### src/rtl/pool_stream_framer.sv
// Frames pooled 2x2 feature-map beats into an AXI-Stream with TLAST, completion pulse,
// beat counting and an upstream-last cross-check, behind a 2-entry registered skid buffer.
module pool_stream_framer #(
    parameter int unsigned DATA_WIDTH            = 256,
    parameter int unsigned WIDTH_CHANNEL_NUM_REG = 10,
    parameter int unsigned WIDTH_FEATURE_SIZE    = 11
) (
    input  logic                            clk,
    input  logic                            rst,
    input  logic                            Next_Reg,
    input  logic                            Start,
    input  logic [WIDTH_FEATURE_SIZE-1:0]   Row_Num_Out_REG,
    input  logic [WIDTH_CHANNEL_NUM_REG-1:0] Channel_Out_Num_REG,
    input  logic [DATA_WIDTH-1:0]           S_Data,
    input  logic                            S_Valid,
    output logic                            S_Ready,
    input  logic                            S_Last,
    output logic [DATA_WIDTH-1:0]           M_Data,
    output logic                            M_Valid,
    input  logic                            M_Ready,
    output logic                            M_Last,
    output logic                            Stream_Complete,
    output logic                            Last_Mismatch,
    output logic [WIDTH_FEATURE_SIZE*2-1:0] Beat_Count
);

    localparam int unsigned CW = WIDTH_CHANNEL_NUM_REG - 4;
    localparam int unsigned PW = WIDTH_FEATURE_SIZE - 1;
    localparam int unsigned BW = WIDTH_FEATURE_SIZE * 2;
    localparam logic [CW:0] OneC = (CW + 1)'(1);
    localparam logic [PW:0] OneP = (PW + 1)'(1);
    localparam logic [BW-1:0] OneB = BW'(1);

    typedef enum logic [1:0] {StIdle, StRun, StDrain, StDone} state_e;

    state_e          state_q, state_d;
    logic [CW-1:0]   cnt_cout_q, cnt_cout_d;
    logic [PW-1:0]   cnt_col_q, cnt_col_d;
    logic [PW-1:0]   cnt_row_q, cnt_row_d;
    logic [DATA_WIDTH-1:0] buf0_data_q, buf0_data_d, buf1_data_q, buf1_data_d;
    logic            buf0_last_q, buf0_last_d, buf1_last_q, buf1_last_d;
    logic            buf0_vld_q, buf0_vld_d, buf1_vld_q, buf1_vld_d;
    logic            s_ready_q, s_ready_d;
    logic            complete_q, complete_d;
    logic            mismatch_q, mismatch_d;
    logic [BW-1:0]   beat_q, beat_d;

    logic [CW-1:0]   c_lim;
    logic [PW-1:0]   p_lim;
    logic            zero_size, cout_max, col_max, row_max, is_final, push, pop;

    assign c_lim     = Channel_Out_Num_REG[WIDTH_CHANNEL_NUM_REG-1:4];
    assign p_lim     = Row_Num_Out_REG[WIDTH_FEATURE_SIZE-1:1];
    assign zero_size = (c_lim == '0) || (p_lim == '0);
    assign cout_max  = (({1'b0, cnt_cout_q} + OneC) == {1'b0, c_lim});
    assign col_max   = (({1'b0, cnt_col_q} + OneP) == {1'b0, p_lim});
    assign row_max   = (({1'b0, cnt_row_q} + OneP) == {1'b0, p_lim});
    assign is_final  = cout_max && col_max && row_max;
    assign push      = S_Valid && s_ready_q;
    assign pop       = buf0_vld_q && M_Ready;

    always_comb begin
        state_d     = state_q;
        cnt_cout_d  = cnt_cout_q;
        cnt_col_d   = cnt_col_q;
        cnt_row_d   = cnt_row_q;
        buf0_data_d = buf0_data_q;
        buf1_data_d = buf1_data_q;
        buf0_last_d = buf0_last_q;
        buf1_last_d = buf1_last_q;
        buf0_vld_d  = buf0_vld_q;
        buf1_vld_d  = buf1_vld_q;
        mismatch_d  = mismatch_q;
        beat_d      = beat_q;

        if (pop) begin
            beat_d = beat_q + OneB;
        end

        unique case (state_q)
            StIdle: begin
                if (Start) begin
                    beat_d     = '0;
                    cnt_cout_d = '0;
                    cnt_col_d  = '0;
                    cnt_row_d  = '0;
                    state_d    = zero_size ? StDone : StRun;
                end
            end
            StRun: begin
                if (push) begin
                    if (cout_max) begin
                        cnt_cout_d = '0;
                        if (col_max) begin
                            cnt_col_d = '0;
                            cnt_row_d = row_max ? '0 : cnt_row_q + 1'b1;
                        end else begin
                            cnt_col_d = cnt_col_q + 1'b1;
                        end
                    end else begin
                        cnt_cout_d = cnt_cout_q + 1'b1;
                    end
                    if (S_Last != is_final) begin
                        mismatch_d = 1'b1;
                    end
                    if (is_final) begin
                        state_d = StDrain;
                    end
                end
            end
            StDrain: begin
                if (pop && buf0_last_q) begin
                    state_d = StDone;
                end
            end
            StDone:  state_d = StIdle;
            default: state_d = StIdle;
        endcase

        // Pop shifts the tail forward first, then a push fills the first free slot,
        // so a simultaneous push/pop keeps both occupancy and order.
        if (pop) begin
            buf0_data_d = buf1_data_q;
            buf0_last_d = buf1_last_q;
            buf0_vld_d  = buf1_vld_q;
            buf1_vld_d  = 1'b0;
        end
        if (push) begin
            if (!buf0_vld_d) begin
                buf0_data_d = S_Data;
                buf0_last_d = is_final;
                buf0_vld_d  = 1'b1;
            end else begin
                buf1_data_d = S_Data;
                buf1_last_d = is_final;
                buf1_vld_d  = 1'b1;
            end
        end

        s_ready_d  = (state_d == StRun) && !buf1_vld_d;
        complete_d = (state_q == StDone);
    end

    always_ff @(posedge clk) begin
        if (rst || Next_Reg) begin
            state_q     <= StIdle;
            cnt_cout_q  <= '0;
            cnt_col_q   <= '0;
            cnt_row_q   <= '0;
            buf0_data_q <= '0;
            buf1_data_q <= '0;
            buf0_last_q <= 1'b0;
            buf1_last_q <= 1'b0;
            buf0_vld_q  <= 1'b0;
            buf1_vld_q  <= 1'b0;
            s_ready_q   <= 1'b0;
            complete_q  <= 1'b0;
            mismatch_q  <= 1'b0;
            beat_q      <= '0;
        end else begin
            state_q     <= state_d;
            cnt_cout_q  <= cnt_cout_d;
            cnt_col_q   <= cnt_col_d;
            cnt_row_q   <= cnt_row_d;
            buf0_data_q <= buf0_data_d;
            buf1_data_q <= buf1_data_d;
            buf0_last_q <= buf0_last_d;
            buf1_last_q <= buf1_last_d;
            buf0_vld_q  <= buf0_vld_d;
            buf1_vld_q  <= buf1_vld_d;
            s_ready_q   <= s_ready_d;
            complete_q  <= complete_d;
            mismatch_q  <= mismatch_d;
            beat_q      <= beat_d;
        end
    end

    assign S_Ready         = s_ready_q;
    assign M_Data          = buf0_data_q;
    assign M_Valid         = buf0_vld_q;
    assign M_Last          = buf0_last_q;
    assign Stream_Complete = complete_q;
    assign Last_Mismatch   = mismatch_q;
    assign Beat_Count      = beat_q;

endmodule

### config.mk
export PLATFORM = ihp-sg13g2
export DESIGN_NAME = pool_stream_framer
export DESIGN_NICKNAME = d
export VERILOG_FILES = /design/src/rtl/pool_stream_framer.sv
export SDC_FILE = /design/constraint.sdc
export NUM_CORES = 1
export LEC_CHECK = 0
export BUFFER_PORTS_ARGS = -buffer_cell sg13g2_buf_2
export CAP_MARGIN = 10
export CORE_ASPECT_RATIO = 1.4
export CORE_MARGIN = 35
export CORE_UTILIZATION = 50
export DETAILED_ROUTE_END_ITERATION = 7
export PLACE_DENSITY = 0.79
export SYNTH_ARGS = -nofsm -noshare
export SYNTH_HDL_FRONTEND = slang
export SYNTH_SLANG_ARGS = --single-unit
### constraint.sdc
create_clock -name clk -period 2.3 [get_ports clk]
set_input_delay 0.69 -clock clk [delete_from_list [all_inputs] [get_ports clk]]
set_output_delay 0.69 -clock clk [all_outputs]
set_load 0.01 [all_outputs]
* Word-level counts from Yosys, hierarchy flattened
Cells that the tools add are included.
** Storage, ports and cells
- Latch bits :: 0
- Memories kept :: 0
- Logic and storage cells :: 85
- Register bits after elaboration :: 569
- Memory bits (read-only) :: 0
- RAM bits :: 0
- Input port bits :: 284
- Output and inout port bits :: 283
** Cells by class
- Mux-type cells :: 34
- Equal/unequal tests :: 12
- Reductions and logical operators :: 18
- Bitwise gates (word level) :: 0
- Divide/modulo/power cells :: 0
- $lt $le $gt $ge :: 0
- Add/subtract/negate cells :: 7
- Shift operators :: 0
- Multipliers :: 0
** Operator list (number)
- $mux W256 :: 3
- $mux W10 :: 8
- $mux W22 :: 3
- $pmux W10 S2 :: 2
- $add A10 B1 Y11 const B :: 2
- $add A22 B1 Y22 const B :: 1
- $eq A11 B10 Y1 :: 2
- $add A10 B1 Y10 const B :: 2
- $mux W6 :: 3
- $pmux W6 S2 :: 1
- $logic_not A10 Y1 :: 1
- $mux W2 :: 5
- $mux W1 :: 8
- $ne A2 B2 Y1 const B :: 4
- $pmux W2 S4 :: 1
- $add A6 B1 Y7 const B :: 1
- $eq A7 B6 Y1 :: 1
- $add A6 B1 Y6 const B :: 1
- $logic_and A1 B1 Y1 :: 6
- $logic_not A6 Y1 :: 1
- $reduce_and A3 Y1 :: 2
- $reduce_and A5 Y1 :: 1
- $eq A2 B1 Y1 const B :: 2
- $eq A2 B2 Y1 const B :: 2
- other kinds (7) :: 8

* Depth between registers and ports, before layout
Gate-level depths: netlist (run 1).
- Word-level depth :: 9
- Depth in mapped cells :: 13
- Mapped depth without buffers :: 8

* Worst setup path before layout (run 1)
No wires, ideal clock.
- Kind :: input to register
- Start :: in M_Ready
- End :: reg beat_q[16], in the netlist Beat_Count[16]
- Setup slack :: 237 ps
- Cell stages on the path :: 11
- Required time :: 2178 ps
- Buffers on the path :: 3
- Setup time :: 122 ps
- Arrival :: 1941 ps
- Cells stage by stage :: and4_1 > buf_8 > and4_1 > buf_8 > nand4_1 > nor2_1 > and2_1 > buf_2 > nand4_1 > xor2_1 > nor2_1
** On the way
- Longest elaborated chain between the ends :: 4
** RTL lines
- start: declaration :: RTL line 20 : input logic M_Ready,
- $logic_and A1 B1 Y1 (*) :: RTL line 60 : assign pop = buf0_vld_q && M_Ready;
- $mux W22 (*) :: RTL line 76 : if (pop) begin
- $mux W22 :: RTL line 82 : if (Start) begin
- $mux W22 (*) :: RTL line 80 : unique case (state_q)
- end signal: assignment :: RTL line 174 : beat_q <= beat_d;
- end: declaration :: RTL line 46 : logic [BW-1:0] beat_q, beat_d;
Every way passes the cells marked *; elsewhere a longest branch is shown, timed or not.
A chain may end at the register's enable or synchronous reset.

* Worst setup path in the final report (run 1)
- Start :: reg cnt_col_q[1]
- End :: reg cnt_col_q[8]
** On the way
- Longest elaborated chain between the ends :: 6
- Elaborated cells on any way between the ends :: 7
- Classes of those cells :: add/sub (2); eq/ne (1); mux (4)
** RTL lines
- start: declaration :: RTL line 38 : logic [PW-1:0] cnt_col_q, cnt_col_d;
- start signal: assignment :: RTL line 163 : cnt_col_q <= cnt_col_d;
- $add A10 B1 Y11 :: RTL line 56 : assign col_max = (({1'b0, cnt_col_q} + OneP) == {1'b0, p_lim});
- $eq A11 B10 Y1 :: RTL line 56
- $mux W10 (*) :: RTL line 94 : if (col_max) begin
- $mux W10 (*) :: RTL line 92 : if (cout_max) begin
- $mux W10 (*) :: RTL line 91 : if (push) begin
- $pmux W10 S2 (*) :: RTL line 80
Every way passes the cells marked *; elsewhere a longest branch is shown, timed or not. The select of a mux whose other input is x is not followed.

==> results of run 1 <==
==> cells in the mapped netlist, types with 9 or more instances <==
cell type	instances	area, µm²
a21oi_1	278	2522
a22oi_1	17	184.4
and2_1	24	217.7
and3_1	9	114.3
and4_1	11	159.7
buf_1	269	1952
buf_2	13	117.9
buf_4	15	217.7
dfrbpq_1	569	27870
inv_1	13	70.76
mux2_1	9	163.3
nand2_1	1062	7708
nand2b_1	17	154.2
nand3_1	287	2604
nand4_1	13	141.5
nor2_1	324	2351
nor2b_1	13	117.9
nor3_1	11	99.79
o21ai_1	282	2558
xnor2_1	23	333.8
xor2_1	14	203.2
==> path summary, 6_finish.rpt <==
kind,from,endpoint,slack [ps]
min reg2reg,buf1_data_q[67]$_SDFFE_PP0P_,buf1_data_q[67]$_SDFFE_PP0P_,290
min,buf1_data_q[67]$_SDFFE_PP0P_,buf1_data_q[67]$_SDFFE_PP0P_,290
max,cnt_col_q[1]$_SDFFE_PP0P_,cnt_col_q[8]$_SDFFE_PP0P_,340
max reg2reg,cnt_col_q[1]$_SDFFE_PP0P_,cnt_col_q[8]$_SDFFE_PP0P_,340
==> layout make-up <==
| type | instances | area share [%] |
|---|---|---|
| inverter | 13 | 0.1080 |
| sequential | 569 | 42.56 |
| clock inverter | 1 | 0.008311 |
| tie | 569 | 6.305 |
| timing repair buffer | 1004 | 13.42 |
| multi-input combinational | 2435 | 30.81 |
| clock buffer | 98 | 6.787 |
==> metal layers <==
layer	global-route usage [%]	wire, µm	vias to the layer above
Metal4	0.1782	3750	10
Metal5	0.08687	341	-
Metal2	25.88	65320	11480
Metal3	18.55	62250	595
Metal1	-	-	13510
==> sequential cells by signal, summed over array words and instances (netlist names) <==
| register | count |
|---|---|
| buf1_data_q | 256 |
| M_Data | 256 |
| Last_Mismatch | 1 |
| cnt_row_q | 10 |
| M_Last | 1 |
| state_q | 2 |
| Stream_Complete | 1 |
| cnt_col_q | 10 |
| buf1_vld_q | 1 |
| Beat_Count | 22 |
| M_Valid | 1 |
| buf1_last_q | 1 |
| S_Ready | 1 |
| cnt_cout_q | 6 |
==> critical path, cell delays in order (launching register included) <==
cell and delay [ps]:
dfrbpq_1 260, nand3_1 270, nor2_2 210, mux2_1 210
nor4_2 170, nor3_2 100, nor2_1 210, buf_4 190
nand4_1 130, a21oi_1 90
==> metrics by stage <==
stage | util, % | setup slack, ps | instances
4_1_cts | 65.89 | 333.1 | 4689
5_1_grt | 65.89 | 133.9 | 4689
3_3_place_gp | 61.41 | 169.3 | 4589
3_5_place_dp | 61.41 | 148.1 | 4590
2_1_floorplan | - | 236.9 | 3890
6_report | 65.89 | 336.9 | 4689
==> report_power, final <==
| part | internal, mW | switching, mW |
|---|---|---|
| clock network | 6.18 | 3.04 |
| registers | 13.5 | 0.0240 |
| logic | 0.314 | 0.564 |
==> logic make-up after synthesis <==
kind of cell	synth area share (%)
compound gates	10.68
xor+xnor	1.062
buf+inv	4.989
flops	55.11
mux	0.3982
other cells	0.01435
simple gates	27.75
==> flow_summary.toml, run 1 <==
[outcome]
outcome = "finished with violations"
violations = "max-fanout violations"

[clock_tree]
clk_path_buf_depth = 3
clock_sinks = 569
postCtsSetupRepairBufs = 0
cts_tree = "built"
cts_root_buf = "buf_16"
clock_latency_ps = 330
cts_resized = 0
cts-hold-fix-buffers = 0
htreeDepth = 4
cts_buffers = 89
clkTransAtPathRegs_ps = 30

[final_layout]
diodes = 0
drive_above_1_share_pct = 15.85
ff_latch_area_um2 = 27870
area_delta_synth_final_pct = 29.47
multi_input_area_um2 = 20180
final_nets = 4965
final_cell_mix = "1062 x nand2_1, 604 x buf_2, 569 x dfrbpq_1, 569 x tiehi, 370 x buf_1"
layout_commonest_cell = "nand2_1"
fill_cells = 4982
final_area_um2 = 65490

[synthesis]
syn_area_um2 = 50580
synth_top_flop_cell = "dfrbpq_1"
ys_seq_elements = 569
yosysSeqAreaShare_pct = 55.11
netlist_instances = 3322
avgSynthCellArea_um2 = 15.23
synth_cell_types = 36
synth_warnings = 1

[timing]
worstMarginPinSlew_ps = 331.5
setup_tns_ps = 0
period_share_pct = 85.35
clock_skew_ps = 9.299
whs_ps = 293.8
rsz0062_at_grt = "false"
drv_fanout = 1
slew_headroom_pct = 86.78
finalHoldViolCount = 0
period_needed_ps = 1963
maxSlewViolCount = 0
fmax_ghz = 0.5094
setup_viol = 0

[route]
vias_per_cell = 5.458
dr.pass1.iters = 5
drt_iter0_drc = 1467
drc = 0
routed_wl_um = 131700
wl_per_cell_um = 28.08
vias = 25590
ant_nets = 0

[placed_design]
dp_hpwl_um = 108100
place.gp.congestion = 0.6465
placed_area_um2 = 61040
numPortBuffers = 561

[power_and_ir_drop]
vdd_drop_max_mv = 19.29
power_mw = 23.63
powerDensity_nw_per_um2 = 360.8
cellLeakagePower_nw = 2494

[worst_setup_path]
ff2ff_path_depth = 9
cp.required_ps = 2500
cp.arrival_ps = 2170
crit_path_start_kind = "flip-flop"
crit_fanout = 7
worst_setup_path_end_kind = "flip-flop"
path_class = "reg -> reg"

[global_route]
grt_max_degree = 17
track_usage_pct = 10.99
first_global_vias = 25420
antenna_found_initial = 0
grt_pass1_wl_um = 191500
grt_overflow_total = 0

[die]
taps = 0
core_area_um2 = 99400
rows = 98
die_area_um2 = 151200
die_h_um = 446.3
die_x_um = 338.8
start_util_pct = 50.89
io_pins = 567

[worst_hold_path]
worstHoldPathCells = 2
hp-class = "reg -> reg"

[job]
max_cap_viol_count = 0
Note: power is estimated with default switching activity, not from simulation.
==> inputs of run 2 (changes only) <==
--- a/config.mk
+++ b/config.mk
@@ -9,9 +9,9 @@
 export CAP_MARGIN = 10
 export CORE_ASPECT_RATIO = 1.4
 export CORE_MARGIN = 35
-export CORE_UTILIZATION = 50
+export CORE_UTILIZATION = 40
 export DETAILED_ROUTE_END_ITERATION = 7
-export PLACE_DENSITY = 0.79
+export PLACE_DENSITY = 0.67
 export SYNTH_ARGS = -nofsm -noshare
 export SYNTH_HDL_FRONTEND = slang
 export SYNTH_SLANG_ARGS = --single-unit
==> run 2 against run 1 <==
  * The run still ends with max-fanout violations unresolved
  * Global-route usage decreased by 1.8 points
  * Clock skew up 4.3 ps
  * Register-to-register slack improved by 50 ps
  * Critical path type unchanged
  * Critical endpoint is now cnt_col_q[0]$_SDFFE_PP0P_
==> flow_summary.toml, run 2 (synthesis results as in run 1) <==
[route]
ant_nets = 0
wl_per_cell_um = 28.30
vias = 25260
vias_per_cell = 5.392
drt_iter0_drc = 1289
routed_wl_um = 132600
drc = 0
dr.pass1.iters = 5

[worst_hold_path]
hp-start = "buf1_data_q[131]$_SDFFE_PP0P_"
worstHoldPathCells = 2
hp-class = "reg -> reg"

[final_layout]
final_nets = 4961
area_delta_synth_final_pct = 29.63
final_cell_mix = "1062 x nand2_1, 612 x buf_2, 569 x dfrbpq_1, 569 x tiehi, 349 x buf_1"
diodes = 0
ff_latch_area_um2 = 27870
drive_above_1_share_pct = 16.22
fill_cells = 7249
multi_input_area_um2 = 20180
layout_commonest_cell = "nand2_1"

[timing]
period_share_pct = 83.29
period_needed_ps = 1916
finalWorstSetupSlack_ps = 384.4
slew_headroom_pct = 87.21
finalHoldViolCount = 0
worstMarginPinSlew_ps = 320.8
fmax_ghz = 0.5220
clock_skew_ps = 13.64
maxSlewViolCount = 0
setup_viol = 0
setup_tns_ps = 0
rsz0062_at_grt = "false"
drv_fanout = 1

[global_route]
grt_overflow_total = 0
grt_max_degree = 17
grt_pass1_wl_um = 191800
track_usage_pct = 9.211
antenna_found_initial = 0
first_global_vias = 25200

[worst_setup_path]
cp.arrival_ps = 2120
path_class = "reg -> reg"
worst_setup_path_end_kind = "flip-flop"
crit_top_cell = "buf_1"
critPathMaxStageDelay_ps = 280
cp_num_cells = 11
crit_path_top_delay_cell = "dfrbpq_1"
crit_fanout = 8
cp_num_buf_inv = 3
cp-endpoint = "cnt_col_q[0]$_SDFFE_PP0P_"
ff2ff_path_depth = 11
cp_cell_sequence = "nand3_1, buf_1, mux2_1, a221oi_1, mux2_1, nor3_2, nor2_1, buf_1, buf_1, nand3_1, a21oi_1"
r2r_start = "cnt_col_q[0]$_SDFFE_PP0P_"
r2r-end = "cnt_col_q[0]$_SDFFE_PP0P_"
r2r_setup_slack_ps = 380
cp.required_ps = 2510
cpLargestDelayFamily = "simple AND/OR/NAND/NOR gates"
cp-startpoint = "cnt_col_q[0]$_SDFFE_PP0P_"
crit_path_start_kind = "flip-flop"

[placed_design]
numPortBuffers = 561
dp_hpwl_um = 108700
dp_slack_ps = 128.2
place.gp.congestion = 0.6049

[clock_tree]
cts_buffers = 89
cts_resized = 0
postCtsSetupRepairBufs = 0
clock_latency_ps = 350
clock_sinks = 569
cts-hold-fix-buffers = 0
clk_path_buf_depth = 3
cts_tree = "built"
htreeDepth = 4
cts_root_buf = "buf_16"
clkTransAtPathRegs_ps = 20

[die]
die_h_um = 490.8
die_area_um2 = 181900
core_area_um2 = 124900
taps = 0
start_util_pct = 40.49
rows = 110
die_x_um = 370.5
io_pins = 567

[outcome]
violations = "max-fanout violations"
outcome = "finished with violations"

[power_and_ir_drop]
powerDensity_nw_per_um2 = 361.5
vdd_drop_max_mv = 14.34
cellLeakagePower_nw = 4037

[job]
max_cap_viol_count = 0
==> run 2: routing by layer <==
metal / routed length (µm) / GRT usage, % / vias to the layer above
Metal5: 170 / 0.04287 / -
Metal4: 3238 / 0.1362 / 2
Metal3: 56760 / 14.21 / 446
Metal2: 72420 / 23.29 / 11320
Metal1: - / - / 13490
==> run 2: power breakdown <==
part / internal, mW / switching [mW]
logic: 0.311 / 0.556
clock network: 6.18 / 3.12
registers: 13.5 / 0.0236
total: 20.0 / 3.70
==> run 2: final cells by class <==
| type | count | share of cell area (%) |
|---|---|---|
| clock buffers | 98 | 6.779 |
| repair buffers | 1000 | 13.53 |
| flip-flops and latches | 569 | 42.51 |
| tie cells | 569 | 6.298 |
| clock inverters | 1 | 0.008301 |
| multi-input cells | 2435 | 30.77 |
| inverters | 13 | 0.1079 |
==> run 2: worst min-delay path by stage <==
| stage | end | slack [ps] |
|---|---|---|
| floorplan | buf1_last_q$_SDFFE_PP0P_ | 270 |
| global placement | buf1_data_q[130]$_SDFFE_PP0P_ | 280 |
| global route | buf1_data_q[100]$_SDFFE_PP0P_ | 300 |
| detailed placement | buf1_data_q[178]$_SDFFE_PP0P_ | 290 |
| CTS | buf1_data_q[178]$_SDFFE_PP0P_ | 290 |
| finish | buf1_data_q[131]$_SDFFE_PP0P_ | 290 |
==> run 2: worst reg2reg max path: stages, from the launching register on <==
cell and delay (ps):
dfrbpq_1 280, nand3_1 250, buf_1 160, mux2_1 140
a221oi_1 140, mux2_1 150, nor3_2 80, nor2_1 100
buf_1 190, buf_1 120, nand3_1 80, a21oi_1 80
==> run 2: through the flow <==
stage          std cells  hold slack, ps  power [mW]  utilization (%)  instance area [µm²]
2_1_floorplan       3890           273.3       14.05                -                54710
3_3_place_gp        4585           283.3       14.48            48.92                61110
3_5_place_dp        4586           287.7       14.48            48.92                61120
4_1_cts             4685           294.1       23.80            52.48                65570
5_1_grt             4685           302.8       24.29            52.48                65570
6_report            4685           292.2       23.70            52.48                65570
==> inputs of run 3 (changes only) <==
--- a/config.mk
+++ b/config.mk
@@ -5,6 +5,7 @@
 export SDC_FILE = /design/constraint.sdc
 export NUM_CORES = 1
 export LEC_CHECK = 0
+export ABC_AREA = 1
 export BUFFER_PORTS_ARGS = -buffer_cell sg13g2_buf_2
 export CAP_MARGIN = 10
 export CORE_ASPECT_RATIO = 1.4
==> constraint.sdc (replaced) <==
create_clock -name clk -period 2 [get_ports clk]
set_input_delay 0.6 -clock clk [delete_from_list [all_inputs] [get_ports clk]]
set_output_delay 0.6 -clock clk [all_outputs]
set_load 0.01 [all_outputs]
==> run 3 against run 2 <==
  * The flow still finishes with violations (max-fanout violations)
  * Flip-flop and latch count unchanged
  * Routed wire length is 2.9% lower
  * Non-clock buffer count rose by 28
  * Die area decreased by 1.5%
  * Global-route usage is 0.050 points lower
  * Via count down 2.8%
  * Critical path type unchanged
  * Clock power grew 15%
==> flow_summary.toml, run 3 <==
[power_and_ir_drop]
p_seq_share_pct = 56.9
power_switching_mw = 4.288
clockPowerShare_pct = 39.0
power_mw = 27.38
vdd_drop_max_mv = 10.58
combPwrFrac_pct = 4.1
cellLeakagePower_nw = 3883
powerDensity_nw_per_um2 = 416.1
internal-power_mw = 23.09
swShare_pct = 15.66

[route]
dr.pass1.iters = 4
drt_iter0_drc = 1296
vias_per_cell = 5.308
dr_wl_metal4_um = 3231
wl_metal2_um = 75370
vias = 24560
ant_nets = 0
drc = 0
wl_per_cell_um = 27.84
wl_metal3_um = 50190
routed_wl_um = 128800

[placed_design]
place.gp.congestion = 0.5972
numPortBuffers = 561
dp_hpwl_um = 107200
dp_cells = 4516
dp_slack_ps = -107.8

[die]
io_pins = 567
die_x_um = 367.8
die_area_um2 = 179100
rows = 109
core_area_um2 = 122600
die_h_um = 486.9
taps = 0
start_util_pct = 40.50

[clock_tree]
cts_tree = "built"
clk_path_buf_depth = 3
clock_sinks = 569
cts-hold-fix-buffers = 0
clkTransAtPathRegs_ps = 20
cts_buffers = 89
cts_root_buf = "buf_16"
clock_latency_ps = 360
htreeDepth = 4

[worst_setup_path]
cp.required_ps = 2200
cp.arrival_ps = 2020
worst_setup_path_end_kind = "flip-flop"
crit_fanout = 8
path_class = "reg -> reg"
r2r_setup_slack_ps = 180
crit_path_start_kind = "flip-flop"

[final_layout]
diodes = 0
area_delta_synth_final_pct = 32.53
utilization_pct = 53.67
final_nets = 4902
fin_cells = 4626
drive_above_1_share_pct = 17.34
final_cell_mix = "621 x a21oi_1, 613 x buf_2, 569 x dfrbpq_1, 569 x tiehi, 402 x nor2_1"
layout_commonest_cell = "a21oi_1"

[job]
max_cap_viol_count = 0

[synthesis]
ys_seq_elements = 569
yosys-top-cells-count = "621 x a21oi_1, 569 x dfrbpq_1, 404 x nor2_1"
synth_comb_area_leader = "compound AO/OA/AOI/OAI gates"
ys_top_cells_by_area = "dfrbpq_1 56%, a21oi_1 11%, nor2_1 5.9%"
netlist_instances = 3182
synthMuxAreaShare_pct = 0
synth_cell_types = 29
synth_warnings = 1
yosys.area.top_type_share_pct = 56.13
synth.most_common_cell = "a21oi_1"
avgSynthCellArea_um2 = 15.61
synth_xor_area_share_pct = 0.9354
yosysSeqAreaShare_pct = 56.13
synth_top_flop_cell = "dfrbpq_1"
synth_area_leader_cell = "dfrbpq_1"
synthSimpleGateAreaFrac_pct = 17.21
syn_area_um2 = 49660
synth-compound-area-share_pct = 18.47

[timing]
finalWorstSetupSlack_ps = 183.7
maxSlewViolCount = 0
slew_headroom_pct = 89.87
fmax_ghz = 0.5506
period_share_pct = 90.82
finalHoldViolCount = 0
clock_skew_ps = 42.24
setup_viol = 0
period_needed_ps = 1816
rsz0062_at_grt = "false"
drv_fanout = 1
setup_tns_ps = 0
worstMarginPinSlew_ps = 254.0

[outcome]
violations = "max-fanout violations"
outcome = "finished with violations"

[global_route]
grt_overflow_total = 0
track_usage_pct = 9.161
grt_max_degree = 17
grt_pass1_wl_um = 187300
first_global_vias = 24190
antenna_found_initial = 0

[worst_hold_path]
hp-class = "reg -> reg"
-- run 3: cell count changes after synthesis, moves of 80 or more --
cell | previous run | this run
and2_1 | 24 | 178
nand2_1 | 1062 | 93
nor3_1 | 11 | 199
inv_1 | 13 | 318
nand3_1 | 287 | 29
nor2_1 | 324 | 404
a21oi_1 | 278 | 621
-- run 3: cells by family after synthesis --
| kind of cell | Yosys count |
|---|---|
| and+or+nand+nor | 1033 |
| AOI/OAI and AO/OA | 978 |
| DFF | 569 |
| buffers and inverters | 569 |
| xor gates and xnor gates | 32 |
| other | 1 |
-- run 3: worst max-delay path, cell delays in order (launching register included) --
cell and delay [ps]:
dfrbpq_1 180, nand2_1 70, nor2b_1 130, nand4_1 140, buf_2 120, nor2_1 90, nand3_1 150, nand2_1 110
xnor2_1 100, nand2_1 100, or2_1 140, and2_1 120, buf_8 100, a21oi_1 80, nor3_2 40
-- run 3: area by class of cell --
type | instances | area (µm²)
Timing Repair Buffer | 1028 | 9424
Inverter | 318 | 1731
Tie cell | 569 | 4130
Clock buffer | 98 | 4445
Clock inverter | 1 | 5.443
Multi-Input combinational cell | 2043 | 18200
Fill cell | 7071 | 56810
Sequential cell | 569 | 27870
-- run 3: what timing repair did --
item,CTS,global route
setup buffers,0,11
setup endpoints to repair,0,16
gates resized for setup,0,5
-- run 3: worst paths after layout --
check                                                   from                      endpoint  cells past startpoint
worst max-delay path               cnt_row_q[1]$_SDFFE_PP0P_     cnt_row_q[1]$_SDFFE_PP0P_                     14
worst min-delay path            buf1_data_q[33]$_SDFFE_PP0P_  buf1_data_q[33]$_SDFFE_PP0P_                      2
worst max register to register     cnt_row_q[1]$_SDFFE_PP0P_     cnt_row_q[1]$_SDFFE_PP0P_                     14
worst min register to register  buf1_data_q[33]$_SDFFE_PP0P_  buf1_data_q[33]$_SDFFE_PP0P_                      2
-- run 3: power groups by stage --
stage / Combinational (mW) / Sequential, mW / Clock (mW)
6_report: 1.12 / 15.6 / 10.7
2_1_floorplan: 0.516 / 15.7 / 0
3_5_place_dp: 1.09 / 15.7 / 0
4_1_cts: 1.10 / 15.6 / 10.8
3_3_place_gp: 1.09 / 15.7 / 0
5_1_grt: 1.25 / 15.6 / 11.2
-- run 3: routing by layer --
layer | vias to the layer above | global-route usage (%)
Metal5 | - | 0
Metal4 | 2 | 0.02790
Metal3 | 436 | 12.95
Metal2 | 10880 | 24.89
Metal1 | 13240 | -
-- run 3: metrics by stage --
step                      hold WS [ps]  cell area (µm²)
after global routing             231.7            65810
after global placement           277.9            61240
after detailed placement         281.4            61260
after floorplan                  269.3            53780
final                            286.9            65810
after CTS                        288.9            65710
